$ cat config.mk
export PLATFORM = ihp-sg13g2
export DESIGN_NAME = mc_ctrl
export DESIGN_NICKNAME = d
export VERILOG_FILES = /design/src/rtl/core_pkg.sv /design/src/rtl/alu_dec.sv /design/src/rtl/mc_ctrl.sv
export SDC_FILE = /design/constraint.sdc
export NUM_CORES = 1
export LEC_CHECK = 0
export ABC_AREA = 1
export BUFFER_PORTS_ARGS = -buffer_cell sg13g2_buf_1
export CORE_AREA = 24 24 87 90
export DETAILED_ROUTE_END_ITERATION = 16
export DIE_AREA = 0 0 111 114
export HOLD_SLACK_MARGIN = 0.15
export MAX_ROUTING_LAYER = Metal4
export SYNTH_ARGS = -nofsm -noshare
export SYNTH_HDL_FRONTEND = slang
export SYNTH_SLANG_ARGS = --single-unit
$ cat constraint.sdc
create_clock -name clk -period 0.9 [get_ports clk]
set_input_delay 0.09 -clock clk [delete_from_list [all_inputs] [get_ports clk]]
set_output_delay 0.09 -clock clk [all_outputs]
set_load 0.01 [all_outputs]
$ cat src/rtl/core_pkg.sv
// core_pkg: shared opcodes, FSM states and datapath select encodings for the RISC-V control units
package core_pkg;

  localparam logic [6:0] OP_LW  = 7'b0000011;
  localparam logic [6:0] OP_SW  = 7'b0100011;
  localparam logic [6:0] OP_R   = 7'b0110011;
  localparam logic [6:0] OP_I   = 7'b0010011;
  localparam logic [6:0] OP_BEQ = 7'b1100011;
  localparam logic [6:0] OP_JAL = 7'b1101111;

  typedef enum logic [3:0] {
    S_FETCH,
    S_DECODE,
    S_MEMADR,
    S_MEMREAD,
    S_MEMWB,
    S_MEMWRITE,
    S_EXECUTER,
    S_EXECUTEI,
    S_ALUWB,
    S_BEQ,
    S_JAL,
    S_TRAP
  } state_t;

  typedef enum logic [1:0] {
    ALUOP_ADD,
    ALUOP_SUB,
    ALUOP_FUNCT
  } aluop_t;

  localparam logic [2:0] ALU_ADD = 3'b000;
  localparam logic [2:0] ALU_SUB = 3'b001;
  localparam logic [2:0] ALU_AND = 3'b010;
  localparam logic [2:0] ALU_OR  = 3'b011;
  localparam logic [2:0] ALU_SLT = 3'b101;

  localparam logic [1:0] IMM_I = 2'b00;
  localparam logic [1:0] IMM_S = 2'b01;
  localparam logic [1:0] IMM_B = 2'b10;
  localparam logic [1:0] IMM_J = 2'b11;

  localparam logic [1:0] RES_ALUOUT    = 2'b00;
  localparam logic [1:0] RES_DATA      = 2'b01;
  localparam logic [1:0] RES_ALURESULT = 2'b10;

  localparam logic [1:0] SRCA_PC    = 2'b00;
  localparam logic [1:0] SRCA_OLDPC = 2'b01;
  localparam logic [1:0] SRCA_RD1   = 2'b10;

  localparam logic [1:0] SRCB_RD2  = 2'b00;
  localparam logic [1:0] SRCB_IMM  = 2'b01;
  localparam logic [1:0] SRCB_FOUR = 2'b10;

  // Immediate format depends only on the opcode, so both control units share this.
  function automatic logic [1:0] imm_src(input logic [6:0] op);
    return op == OP_SW ? IMM_S : op == OP_BEQ ? IMM_B : op == OP_JAL ? IMM_J : IMM_I;
  endfunction

endpackage

$ cat src/rtl/alu_dec.sv
// alu_dec: maps ALUOp and instruction funct fields to the ALU operation code
module alu_dec
  import core_pkg::*;
(
  input  aluop_t      alu_op,
  input  logic [2:0]  funct3,
  input  logic        op5,
  input  logic        funct7,
  output logic [2:0]  alu_control
);

  // Only register-register ops use funct7 to select subtract; immediates always add.
  always_comb begin
    alu_control = alu_op == ALUOP_ADD ? ALU_ADD :
                  alu_op == ALUOP_SUB ? ALU_SUB :
                  funct3 == 3'b000    ? ((op5 & funct7) ? ALU_SUB : ALU_ADD) :
                  funct3 == 3'b010    ? ALU_SLT :
                  funct3 == 3'b110    ? ALU_OR :
                  funct3 == 3'b111    ? ALU_AND : ALU_ADD;
  end

endmodule

$ cat src/rtl/mc_ctrl.sv
// mc_ctrl: multi-cycle RISC-V control FSM; define MC_CTRL_MEM_WAIT_EN to stall memory states on MemReady
module mc_ctrl
  import core_pkg::*;
(
  input  logic       clk,
  input  logic       rst,
  input  logic [6:0] op,
  input  logic [2:0] funct3,
  input  logic       funct7,
  input  logic       Zero,
  input  logic       MemReady,
  output logic       MemReq,
  output logic       PCWrite,
  output logic       AdrSrc,
  output logic       MemWrite,
  output logic       IRWrite,
  output logic       RegWrite,
  output logic [1:0] ResultSrc,
  output logic [1:0] ALUSrcA,
  output logic [1:0] ALUSrcB,
  output logic [1:0] ImmSrc,
  output logic [2:0] ALUControl,
  output logic       Retire,
  output logic       Illegal
);

  state_t state_q, state_d, st;
  logic   illegal_q, illegal_d;
  logic   ready;
  aluop_t alu_op;
  logic   pc_update, branch;
  logic   memreq_m, memwrite_m, irwrite_m, regwrite_m, retire_m;

`ifdef MC_CTRL_MEM_WAIT_EN
  assign ready = MemReady;
`else
  logic unused_mem_ready;
  assign unused_mem_ready = MemReady;
  assign ready = 1'b1;
`endif

  // Next state; memory states hold until the access completes, TRAP holds until reset.
  always_comb begin
    state_d = state_q;
    case (state_q)
      S_FETCH:    state_d = ready ? S_DECODE : S_FETCH;
      S_DECODE:   state_d = (op == OP_LW || op == OP_SW) ? S_MEMADR :
                            op == OP_R   ? S_EXECUTER :
                            op == OP_I   ? S_EXECUTEI :
                            op == OP_BEQ ? S_BEQ :
                            op == OP_JAL ? S_JAL : S_TRAP;
      S_MEMADR:   state_d = op == OP_LW ? S_MEMREAD : S_MEMWRITE;
      S_MEMREAD:  state_d = ready ? S_MEMWB : S_MEMREAD;
      S_MEMWRITE: state_d = ready ? S_FETCH : S_MEMWRITE;
      S_EXECUTER, S_EXECUTEI, S_JAL: state_d = S_ALUWB;
      S_MEMWB, S_ALUWB, S_BEQ:       state_d = S_FETCH;
      S_TRAP:     state_d = S_TRAP;
      default:    state_d = S_FETCH;
    endcase
    illegal_d = illegal_q | (state_d == S_TRAP);
  end

  // State and sticky illegal-opcode flag.
  always_ff @(posedge clk) begin
    if (rst) begin
      state_q   <= S_FETCH;
      illegal_q <= 1'b0;
    end else begin
      state_q   <= state_d;
      illegal_q <= illegal_d;
    end
  end

  // Moore decode; reset presents FETCH selects so the datapath muxes are defined.
  always_comb begin
    st         = rst ? S_FETCH : state_q;
    memreq_m   = 1'b0;
    memwrite_m = 1'b0;
    irwrite_m  = 1'b0;
    regwrite_m = 1'b0;
    retire_m   = 1'b0;
    pc_update  = 1'b0;
    branch     = 1'b0;
    AdrSrc     = 1'b0;
    ResultSrc  = RES_ALUOUT;
    ALUSrcA    = SRCA_PC;
    ALUSrcB    = SRCB_RD2;
    alu_op     = ALUOP_ADD;
    case (st)
      S_FETCH: begin
        memreq_m  = 1'b1;
        irwrite_m = ready;
        pc_update = ready;
        ResultSrc = RES_ALURESULT;
        ALUSrcB   = SRCB_FOUR;
      end
      S_DECODE: begin
        ALUSrcA = SRCA_OLDPC;
        ALUSrcB = SRCB_IMM;
      end
      S_MEMADR: begin
        ALUSrcA = SRCA_RD1;
        ALUSrcB = SRCB_IMM;
      end
      S_MEMREAD: begin
        memreq_m = 1'b1;
        AdrSrc   = 1'b1;
      end
      S_MEMWB: begin
        ResultSrc  = RES_DATA;
        regwrite_m = 1'b1;
        retire_m   = 1'b1;
      end
      S_MEMWRITE: begin
        memreq_m   = 1'b1;
        AdrSrc     = 1'b1;
        memwrite_m = 1'b1;
        retire_m   = ready;
      end
      S_EXECUTER: begin
        ALUSrcA = SRCA_RD1;
        alu_op  = ALUOP_FUNCT;
      end
      S_EXECUTEI: begin
        ALUSrcA = SRCA_RD1;
        ALUSrcB = SRCB_IMM;
        alu_op  = ALUOP_FUNCT;
      end
      S_ALUWB: begin
        regwrite_m = 1'b1;
        retire_m   = 1'b1;
      end
      S_BEQ: begin
        ALUSrcA  = SRCA_RD1;
        alu_op   = ALUOP_SUB;
        branch   = 1'b1;
        retire_m = 1'b1;
      end
      S_JAL: begin
        ALUSrcA   = SRCA_OLDPC;
        ALUSrcB   = SRCB_FOUR;
        pc_update = 1'b1;
      end
      default: ;
    endcase
  end

  alu_dec u_alu_dec (
    .alu_op      (alu_op),
    .funct3      (funct3),
    .op5         (op[5]),
    .funct7      (funct7),
    .alu_control (ALUControl)
  );

  assign ImmSrc   = imm_src(op);
  assign MemReq   = memreq_m & ~rst;
  assign MemWrite = memwrite_m & ~rst;
  assign IRWrite  = irwrite_m & ~rst;
  assign RegWrite = regwrite_m & ~rst;
  assign Retire   = retire_m & ~rst;
  assign PCWrite  = (pc_update | (branch & Zero)) & ~rst;
  assign Illegal  = illegal_q;

endmodule

==> qor.yml, run 1 <==
run_status:
  status: "finished, violations left"
  failed_checks: "negative setup slack"
global_routing:
  antenna_found_initial: 0
  grt_overflow: 0
  grt_pass1_vias: 846
  grt_pass1_wl_um: 5160
  grtUsageTotal: 0.0499
  grt_max_degree: 9
worst_hold_path:
  min_path_type: "reg2reg"
  worstHoldStart: "Illegal"
synth:
  synth_compound_gate_area_share: 0.129
  yosysSeqAreaShare: 0.230
  synth_area_leaders: "dfrbpq_1 23%, nand2_1 15%, nor2_1 8.9%, inv_1 7.7%, nand3_1 7.7%"
  synth-simple-area-share: 0.516
  synth_top_cell_by_area: "dfrbpq_1"
  synth_top_area_frac: 0.230
  synth.distinct_cells: 26
  ys_ff_latch: 5
  yosysWarnings: 1
  synth_mux_area_frac: 0
  synth_comb_area_leader: "simple AND/OR/NAND/NOR gates"
  synth-xor-area-share: 0
  postSynthAreaPerCell_um2: 10.3
  syn_inst: 103
  syn_area_um2: 1070
placement:
  portBuffers: 32
  place_hpwl_um: 2680
  gp_congestion: 0.704
clock_tree:
  clock-sinks: 5
  cts_tree: "built"
  numCtsBuffers: 3
  cts.clk_slew.worst_paths_ns: 0.04
  ctsHoldBuffers: 0
  cts-root-buf: "buf_2"
  htree_levels: 1
  clock_path_buffers: 2
  clock_latency_ns: 0.14
power:
  ir_drop_uv: 4780
  power_density_nw_per_um2: 535
  p_leak_nw: 136
sta:
  hold_viol: 0
  final-max-slew-violation-count: 0
  setup_viol: 15
  postLayoutSetupSlackWorst_ns: -0.109
  rsz0062_at_grt: "yes"
  fmax_mhz: 991
  worstMarginPinSlew_ns: 0.177
  setup-tns-final_ns: -0.963
  slew_headroom: 0.930
  period_needed_ns: 1.01
  fanout_violations: 0
  finalCritPeriodShare: 1.12
  worst_clock_skew_ns: 0.00206
die:
  tap_cells: 0
  fp.coreArea_um2: 3800
  rows: 16
  start_util: 0.280
  pin_count: 34
  die_h_um: 114
  die_w_um: 111
  die-area_um2: 12700
worst_setup_path:
  r2r_start: "state_q[3]"
  cp_max_fo: 5
  cp-end-kind: "primary output"
  cp.required_ns: 0.81
  crit_start: "state_q[3]"
  crit_arrival_ns: 0.92
  worstSetupStartpointType: "flop"
  critical_path_class: "reg2out"
job:
  drv_cap: 0
finish:
  finish.utilization: 0.441
  layout_commonest_cell: "buf_1"
  drive_above_1_share: 0.333
  insertedDiodeCount: 0
  num-fill-cells: 268
  layout_common_cells: "44 x buf_1, 20 x buf_2, 17 x nand2_1"
  area_delta_synth_final_pct: 57.4
  nNetsFinal: 187
routing:
  drc: 0
  vias: 834
  drtIter0Drc: 49
  route.metal3.wl_um: 1270
  vias_per_cell: 4.88
  topRoutingLayerUsed: "Metal4"
  route.metal4.wl_um: 94
  ant_nets: 0
  routedWlPerCell_um: 18.8
  drt-total-wl_um: 3220
  wl_metal2_um: 1850
  dr.pass1.iters: 4
==> worst paths after layout <==
kind             end  slack [ns]  cells after the start
min reg2reg  Illegal        0.30                      2
max reg2reg  Illegal       -0.08                      8
max           MemReq       -0.11                      6
min          Illegal        0.30                      2
==> layer usage <==
layer   GRT usage  vias up
Metal5          -        -
Metal4          0        0
Metal3     0.0452       19
Metal2      0.106      356
Metal1          -      459
==> registers in the layout, summed over array words and instances, names as in the netlist <==
signal   cells
state_q      4
Illegal      1
==> where the power goes <==
part	total, mW	switching [mW]	internal [mW]
logic	0.415	0.234	0.181
registers	0.362	0.0174	0.344
clock network	0.120	0.0515	0.0686
total	0.896	0.303	0.593
==> cell families (layout without fill, tap and decap cells) <==
logic type / after synthesis / count (layout)
simple gates: 63 / 63
buf+inv: 20 / 84
compound gates: 14 / 14
flops: 5 / 5
other cells: 1 / 5
==> Yosys cell counts, drive strengths merged <==
cell type  count
tiehi          1
nor4           1
nand2b         2
dfrbpq         5
nand4          1
a21o           1
nand2         24
nor2          16
or2            1
nand3          9
inv           19
o21ai          4
and3           1
buf            1
nand3b         1
nor3           4
and2           1
nor2b          2
a21oi          8
a22oi          1
==> critical path, stage by stage, from the launching register on <==
cell	delay, ns
dfrbpq_2	0.20
nor2_2	0.13
nand3_1	0.11
buf_1	0.09
nor2_1	0.07
or2_1	0.09
buf_2	0.08
==> stage by stage <==
| stage | instances | total power [mW] | worst slack, ns | instance area [um^2] | hold slack, ns |
|---|---|---|---|---|---|
| 2_1_floorplan | 107 | 0.544 | 0.0720 | 1090 | 0.210 |
| 3_3_place_gp | 159 | 0.689 | -0.0111 | 1470 | 0.286 |
| 3_5_place_dp | 159 | 0.697 | -0.0383 | 1470 | 0.288 |
| 4_1_cts | 174 | 0.887 | -0.120 | 1660 | 0.293 |
| 5_1_grt | 171 | 0.965 | -0.179 | 1680 | 0.322 |
| 6_report | 171 | 0.896 | -0.109 | 1680 | 0.296 |
==> layout make-up <==
| cell class | count | area [um^2] | share of cell area |
|---|---|---|---|
| clock buffers | 3 | 27.2 | 0.0162 |
| clock inverters | 1 | 5.44 | 0.00325 |
| inverters | 19 | 123 | 0.0736 |
| multi-input cells | 77 | 760 | 0.453 |
| flip-flops and latches | 5 | 250 | 0.149 |
| tie cells | 5 | 36.3 | 0.0216 |
| repair buffers | 61 | 474 | 0.282 |
==> what timing repair did <==
action	4_1_cts	5_1_grt
cloned	0	0
endpoints found under the setup margin	15	21
pin swaps	14	14
resized for setup	29	12
setup buffers	11	3
(Power assumes the default switching activity.)
==> inputs of run 2 (changes only) <==
Settings changed: SYNTH_HIERARCHICAL set to 1.
Clock period 0.9 ns to 0.82 ns, I/O delays scaled along.
==> qor.yml, run 2 <==
global_routing:
  antenna_found_initial: 0  # unchanged
  grt_pass1_vias: 895  # +5.8%
  grt_overflow: 0  # unchanged
  grt_pass1_wl_um: 5450  # +5.7%
  grt_max_degree: 6  # -3
  grtUsageTotal: 0.0538  # +0.00391
worst_hold_path:
  holdPathEnd: "state_q[2]"
  worstHoldStart: "rst"
  min_path_type: "in2reg"
  whs_path_depth: 3  # +1
worst_setup_path:
  r2r_start: "state_q[3]"
  critical_path_class: "reg2out"
  rr_worst_depth: 8  # unchanged
  worstSetupStartpointType: "flop"
  slowest_delay_ns: 0.20  # about the same
  crit_path_top_delay_cell: "dfrbpq_2"
  reg2reg_slack_ns: -0.13  # -0.05 ns
  cp.required_ns: 0.74  # -0.07 ns
  crit_arrival_ns: 0.94  # +0.02 ns
  crit_start: "state_q[1]"
  r2r_end: "Illegal"
  path_cells: "buf_2, nor2_2, nand2_2, nor2_2, buf_2, a21oi_2, nor2_2, buf_2"
  cp_max_fo: 3  # -2
  cp-end-kind: "primary output"
sta:
  fanout_violations: 0  # unchanged
  fmax_mhz: 974
  finalCritPeriodShare: 1.25
  postLayoutSetupSlackWorst_ns: -0.207  # -0.0972 ns
  rsz0062_at_grt: "yes"
  period_needed_ns: 1.03
  final-max-slew-violation-count: 0  # unchanged
  worstMarginPinSlew_ns: 0.154  # -0.0229 ns
  slew_headroom: 0.939  # +0.00912
  hold_viol: 0  # unchanged
  setup_viol: 20  # +5
  worst_clock_skew_ns: 0.00225  # +0.000187 ns
synth:
  synth_most_common_cell: "nand2_1"
  ys_ff_latch: 5  # unchanged
  yosysSeqAreaShare: 0.224  # -0.00648
  synth_area_leaders: "dfrbpq_1 22%, nand2_1 15%, nand2_2 9.9%, nor2_2 8.9%, inv_1 6.5%"
  synth_top_area_frac: 0.224  # -0.00648
  postSynthAreaPerCell_um2: 10.7  # +3.9%
  synth_ff_type: "dfrbpq_1"
  yosysWarnings: 4  # +3
  ys_top_cells_by_count: "23 x nand2_1, 13 x inv_1, 10 x nand2_2"
  synth.distinct_cells: 22  # -15%
  syn_inst: 102  # -0.97%
  syn_area_um2: 1100  # +2.9%
  synth_top_cell_by_area: "dfrbpq_1"
finish:
  area_delta_synth_final_pct: 67.5
  ff_latch_area_um2: 252  # +0.72%
  num-fill-cells: 261  # -2.6%
  layout_commonest_cell: "buf_1"
  stdcell_area_um2: 1840  # +9.5%
  top_register: "state_q"
  largest_reg_flops: 4  # unchanged
  nNetsFinal: 199  # +6.4%
  insertedDiodeCount: 0  # unchanged
  multi_input_area_um2: 798  # +5.0%
  drive_above_1_share: 0.426  # +0.0929
  layout_common_cells: "50 x buf_1, 25 x buf_2, 17 x nand2_1"
routing:
  ant_nets: 0  # unchanged
  drt-total-wl_um: 3470  # +7.8%
  wl_metal2_um: 2050  # +11%
  drtIter0Drc: 52  # +6.1%
  dr.pass1.iters: 4  # unchanged
  vias: 873  # +4.7%
  route.metal4.wl_um: 40  # -57%
  vias_per_cell: 4.77  # -2.2%
  route.metal3.wl_um: 1380  # +8.6%
  routedWlPerCell_um: 19.0  # +0.70%
  drc: 0  # unchanged
clock_tree:
  cts.clk_slew.worst_paths_ns: 0.04  # about the same
  htree_levels: 1  # unchanged
  clock_path_buffers: 2  # unchanged
  cts_tree: "built"
  clock-sinks: 5  # unchanged
  ctsHoldBuffers: 0  # unchanged
  numCtsBuffers: 3  # unchanged
  clock_latency_ns: 0.14  # about the same
  cts-root-buf: "buf_2"
die:
  die-area_um2: 12700  # unchanged
  die_w_um: 111  # unchanged
  die_h_um: 114  # unchanged
  fp.coreArea_um2: 3800  # unchanged
  start_util: 0.288  # +0.00811
  tap_cells: 0  # unchanged
  rows: 16  # unchanged
  pin_count: 34  # unchanged
run_status:
  failed_checks: "negative setup slack"
  status: "finished, violations left"
power:
  ir_drop_uv: 4050  # -15%
  p_leak_nw: 129  # -4.9%
  power_density_nw_per_um2: 587  # +9.8%
placement:
  placed_area_um2: 1560  # +6.2%
  portBuffers: 32  # unchanged
  post-place-ws_ns: -0.0721  # -0.0338 ns
  gp_congestion: 0.735  # +4.5%
  place_hpwl_um: 2700  # +0.39%
job:
  drv_cap: 0  # unchanged
run 2: cell types whose count changed in the layout (fill, tap and decap cells not counted), sizes merged, moves of 2 or more:
| cell | change |
|---|---|
| nor3 | -2 |
| nand2b | -2 |
| nand3 | -4 |
| nand2 | +9 |
| nor2 | +2 |
| nor2b | +2 |
| inv | -3 |
| buf | +13 |
run 2: cell families after synthesis:
| kind of cell | count (synthesis) | synth area share |
|---|---|---|
| compound gates | 11 | 0.109 |
| buf+inv | 17 | 0.106 |
| flops | 5 | 0.224 |
| other cells | 1 | 0.00662 |
| simple gates | 68 | 0.555 |
run 2: area by class of cell:
| type | count | share of cell area |
|---|---|---|
| Clock inverter | 1 | 0.00296 |
| Timing Repair Buffer | 74 | 0.332 |
| Multi-Input combinational cell | 79 | 0.435 |
| Inverter | 16 | 0.0583 |
| Tie cell | 5 | 0.0198 |
| Sequential cell | 5 | 0.137 |
| Clock buffer | 3 | 0.0148 |
run 2: report_power, final:
group / internal, mW / switching (mW)
registers: 0.383 / 0.0201
clock network: 0.0753 / 0.0605
logic: 0.255 / 0.284
total: 0.713 / 0.365
run 2: layer usage:
| layer | global-route usage | share of wire | up-vias |
|---|---|---|---|
| Metal3 | 0.0523 | 0.40 | 8 |
| Metal4 | 0 | 0.012 | 0 |
| Metal5 | - | 0 | - |
| Metal1 | - | - | 474 |
| Metal2 | 0.110 | 0.59 | 391 |
run 2: worst max path at each step:
| stage | to | slack, ns | cells after the start |
|---|---|---|---|
| CTS | PCWrite | -0.16 | 8 |
| finish | PCWrite | -0.21 | 8 |
| floorplan | ALUControl[0] | 0.0006 | 8 |
| detailed placement | ALUControl[0] | -0.07 | 9 |
| global route | PCWrite | -0.27 | 8 |
| global placement | Illegal | -0.06 | 7 |
run 2: stage by stage:
step	utilization	setup TNS, ns	hold WS, ns	power (mW)	cells
finish	0.483	-2.31	0.217	1.08	183
global route	0.483	-3.65	0.229	1.16	183
CTS	0.463	-1.82	0.212	1.02	182
detailed placement	0.410	-0.427	0.290	0.796	168
global placement	0.410	-0.269	0.284	0.787	168
floorplan	-	0	0.208	0.620	106
run 2: what timing repair did:
| action | CTS | global route |
|---|---|---|
| pin swaps | 16 | 7 |
| cloned | 0 | 0 |
| setup endpoints to repair | 20 | 20 |
| resized for setup | 36 | 16 |
| endpoints found under the hold margin | 0 | 0 |
| setup buffers | 11 | 5 |
run 2: worst max-delay path, delay by kind of cell, from the launching register on:
family	cells	cell delay (ns)
buffers and inverters	3	0.27
AO/OA/AOI/OAI	1	0.06
flip-flops	1	0.20
AND/OR/NAND/NOR	4	0.27
==> inputs of run 3 (changes only) <==
Settings changed: CELL_PAD_IN_SITES_DETAIL_PLACEMENT set to 0, CELL_PAD_IN_SITES_GLOBAL_PLACEMENT set to 1, PLACE_DENSITY_LB_ADDON set to 0.1.
==> qor.yml, run 3 (synthesis results as in run 2) <==
run_status:
  status: "finished, violations left"
  failed_checks: "negative setup slack"
finish:
  drive_above_1_share: 0.380  # -0.0463
  top_register: "state_q"
  area_delta_synth_final_pct: 59.1
  fin_cells: 179  # -2.2%
  nNetsFinal: 195  # -2.0%
  stdcell_area_um2: 1740  # -5.0%
  insertedDiodeCount: 0  # unchanged
  layout_commonest_cell: "buf_1"
  layout_common_cells: "49 x buf_1, 24 x buf_2, 17 x nand2_1"
  finish.utilization: 0.458  # -0.0243
  largest_reg_flops: 4  # unchanged
sta:
  postLayoutSetupSlackWorst_ns: -0.152  # +0.0550 ns
  hold_viol: 0  # unchanged
  setup-tns-final_ns: -1.72  # +0.584 ns
  worstMarginPinSlew_ns: 0.188  # +0.0341 ns
  worst_clock_skew_ns: 0.00430  # +0.00205 ns
  rsz0062_at_grt: "yes"
  finalCritPeriodShare: 1.18  # -0.0670
  fmax_mhz: 1030  # +5.7%
  final-max-slew-violation-count: 0  # unchanged
  period_needed_ns: 0.972  # -0.0550 ns
  timing.hold.ws_ns: 0.269  # +0.0520 ns
  slew_headroom: 0.925  # -0.0136
  fanout_violations: 0  # unchanged
  setup_viol: 20  # unchanged
worst_setup_path:
  worstSetupStartpointType: "flop"
  cp-end-kind: "primary output"
  cp_max_fo: 4  # +1
  crit_arrival_ns: 0.89  # -0.05 ns
  reg2reg_slack_ns: -0.10  # +0.03 ns
  critical_path_class: "reg2out"
  cp.required_ns: 0.74  # about the same
global_routing:
  grt_max_degree: 9  # +3
  grt_pass1_wl_um: 5080  # -6.9%
  antenna_found_initial: 0  # unchanged
  grt_overflow: 0  # unchanged
  grt_pass1_vias: 865  # -3.4%
  grtUsageTotal: 0.0510  # -0.00276
routing:
  dr.pass1.iters: 4  # unchanged
  route.metal4.wl_um: 22  # -45%
  ant_nets: 0  # unchanged
  routedWlPerCell_um: 17.4  # -8.2%
  vias: 800  # -8.4%
  wl_metal2_um: 1840  # -10%
  vias_per_cell: 4.47  # -6.3%
  drt-total-wl_um: 3120  # -10%
  drc: 0  # unchanged
  route.metal3.wl_um: 1260  # -9.1%
  drtIter0Drc: 25  # -52%
clock_tree:
  numCtsBuffers: 3  # unchanged
  clock_path_buffers: 2  # unchanged
  clock-sinks: 5  # unchanged
  ctsHoldBuffers: 0  # unchanged
  cts_tree: "built"
  clock_latency_ns: 0.14  # about the same
  htree_levels: 1  # unchanged
  cts-root-buf: "buf_2"
  cts.clk_slew.worst_paths_ns: 0.03  # about the same
placement:
  portBuffers: 32  # unchanged
  gp_congestion: 0.667  # -9.3%
  placed_area_um2: 1530  # -1.7%
  dp_cells: 164  # -2.4%
  place_hpwl_um: 2650  # -1.8%
  post-place-ws_ns: -0.0676  # +0.00448 ns
power:
  power_density_nw_per_um2: 581  # -0.93%
  p_leak_nw: 134  # +3.2%
  power_mw: 1.01  # -5.9%
  ir_drop_uv: 5810  # +44%
die:
  start_util: 0.288  # unchanged
  die_w_um: 111  # unchanged
  die_h_um: 114  # unchanged
  rows: 16  # unchanged
  pin_count: 34  # unchanged
  fp.coreArea_um2: 3800  # unchanged
  die-area_um2: 12700  # unchanged
  tap_cells: 0  # unchanged
job:
  drv_cap: 0  # unchanged
worst_hold_path:
  min_path_type: "in2reg"
[run 3: cell count changes in the layout (fill, tap and decap cells not counted), sizes merged]
| cell | delta |
|---|---|
| buf | -4 |
[run 3: timing repair]
item                                    CTS  global route
endpoints found under the setup margin   20            21
pin swaps                                19            12
setup buffers                            14             2
gates resized for setup                  33             7
[run 3: final timing paths]
path	end	cells past startpoint	startpoint
worst max register to register	Illegal	8	state_q[3]
worst max-delay path	PCWrite	7	state_q[3]
worst min register to register	Illegal	2	Illegal
worst min-delay path	state_q[2]	5	op[4]
[run 3: area by class of cell]
type                       instances  area, um^2
clock buffer                       3        27.2
inverter                          16         107
fill                             267        2060
timing repair buffer              70         546
tie                                5        36.3
sequential                         5         250
multi-input combinational         79         771
clock inverter                     1        5.44
[run 3: power breakdown]
part / internal (mW) / switching, mW
combinational: 0.220 / 0.259
sequential: 0.381 / 0.0169
clock: 0.0754 / 0.0615
total: 0.676 / 0.337
[run 3: worst max-delay path, stage by stage (launching register included)]
cell and delay, ns:
dfrbpq_2 0.20, buf_1 0.09, nand2_2 0.09, nor2_2 0.09
buf_2 0.09, a21oi_2 0.05, nor2_2 0.05, buf_2 0.09
[run 3: routing by layer]
metal / up-vias / GRT usage / share of wire
Metal2: 327 / 0.0999 / 0.59
Metal1: 467 / - / -
Metal3: 6 / 0.0526 / 0.40
Metal5: - / - / 0
Metal4: 0 / 0 / 0.0071
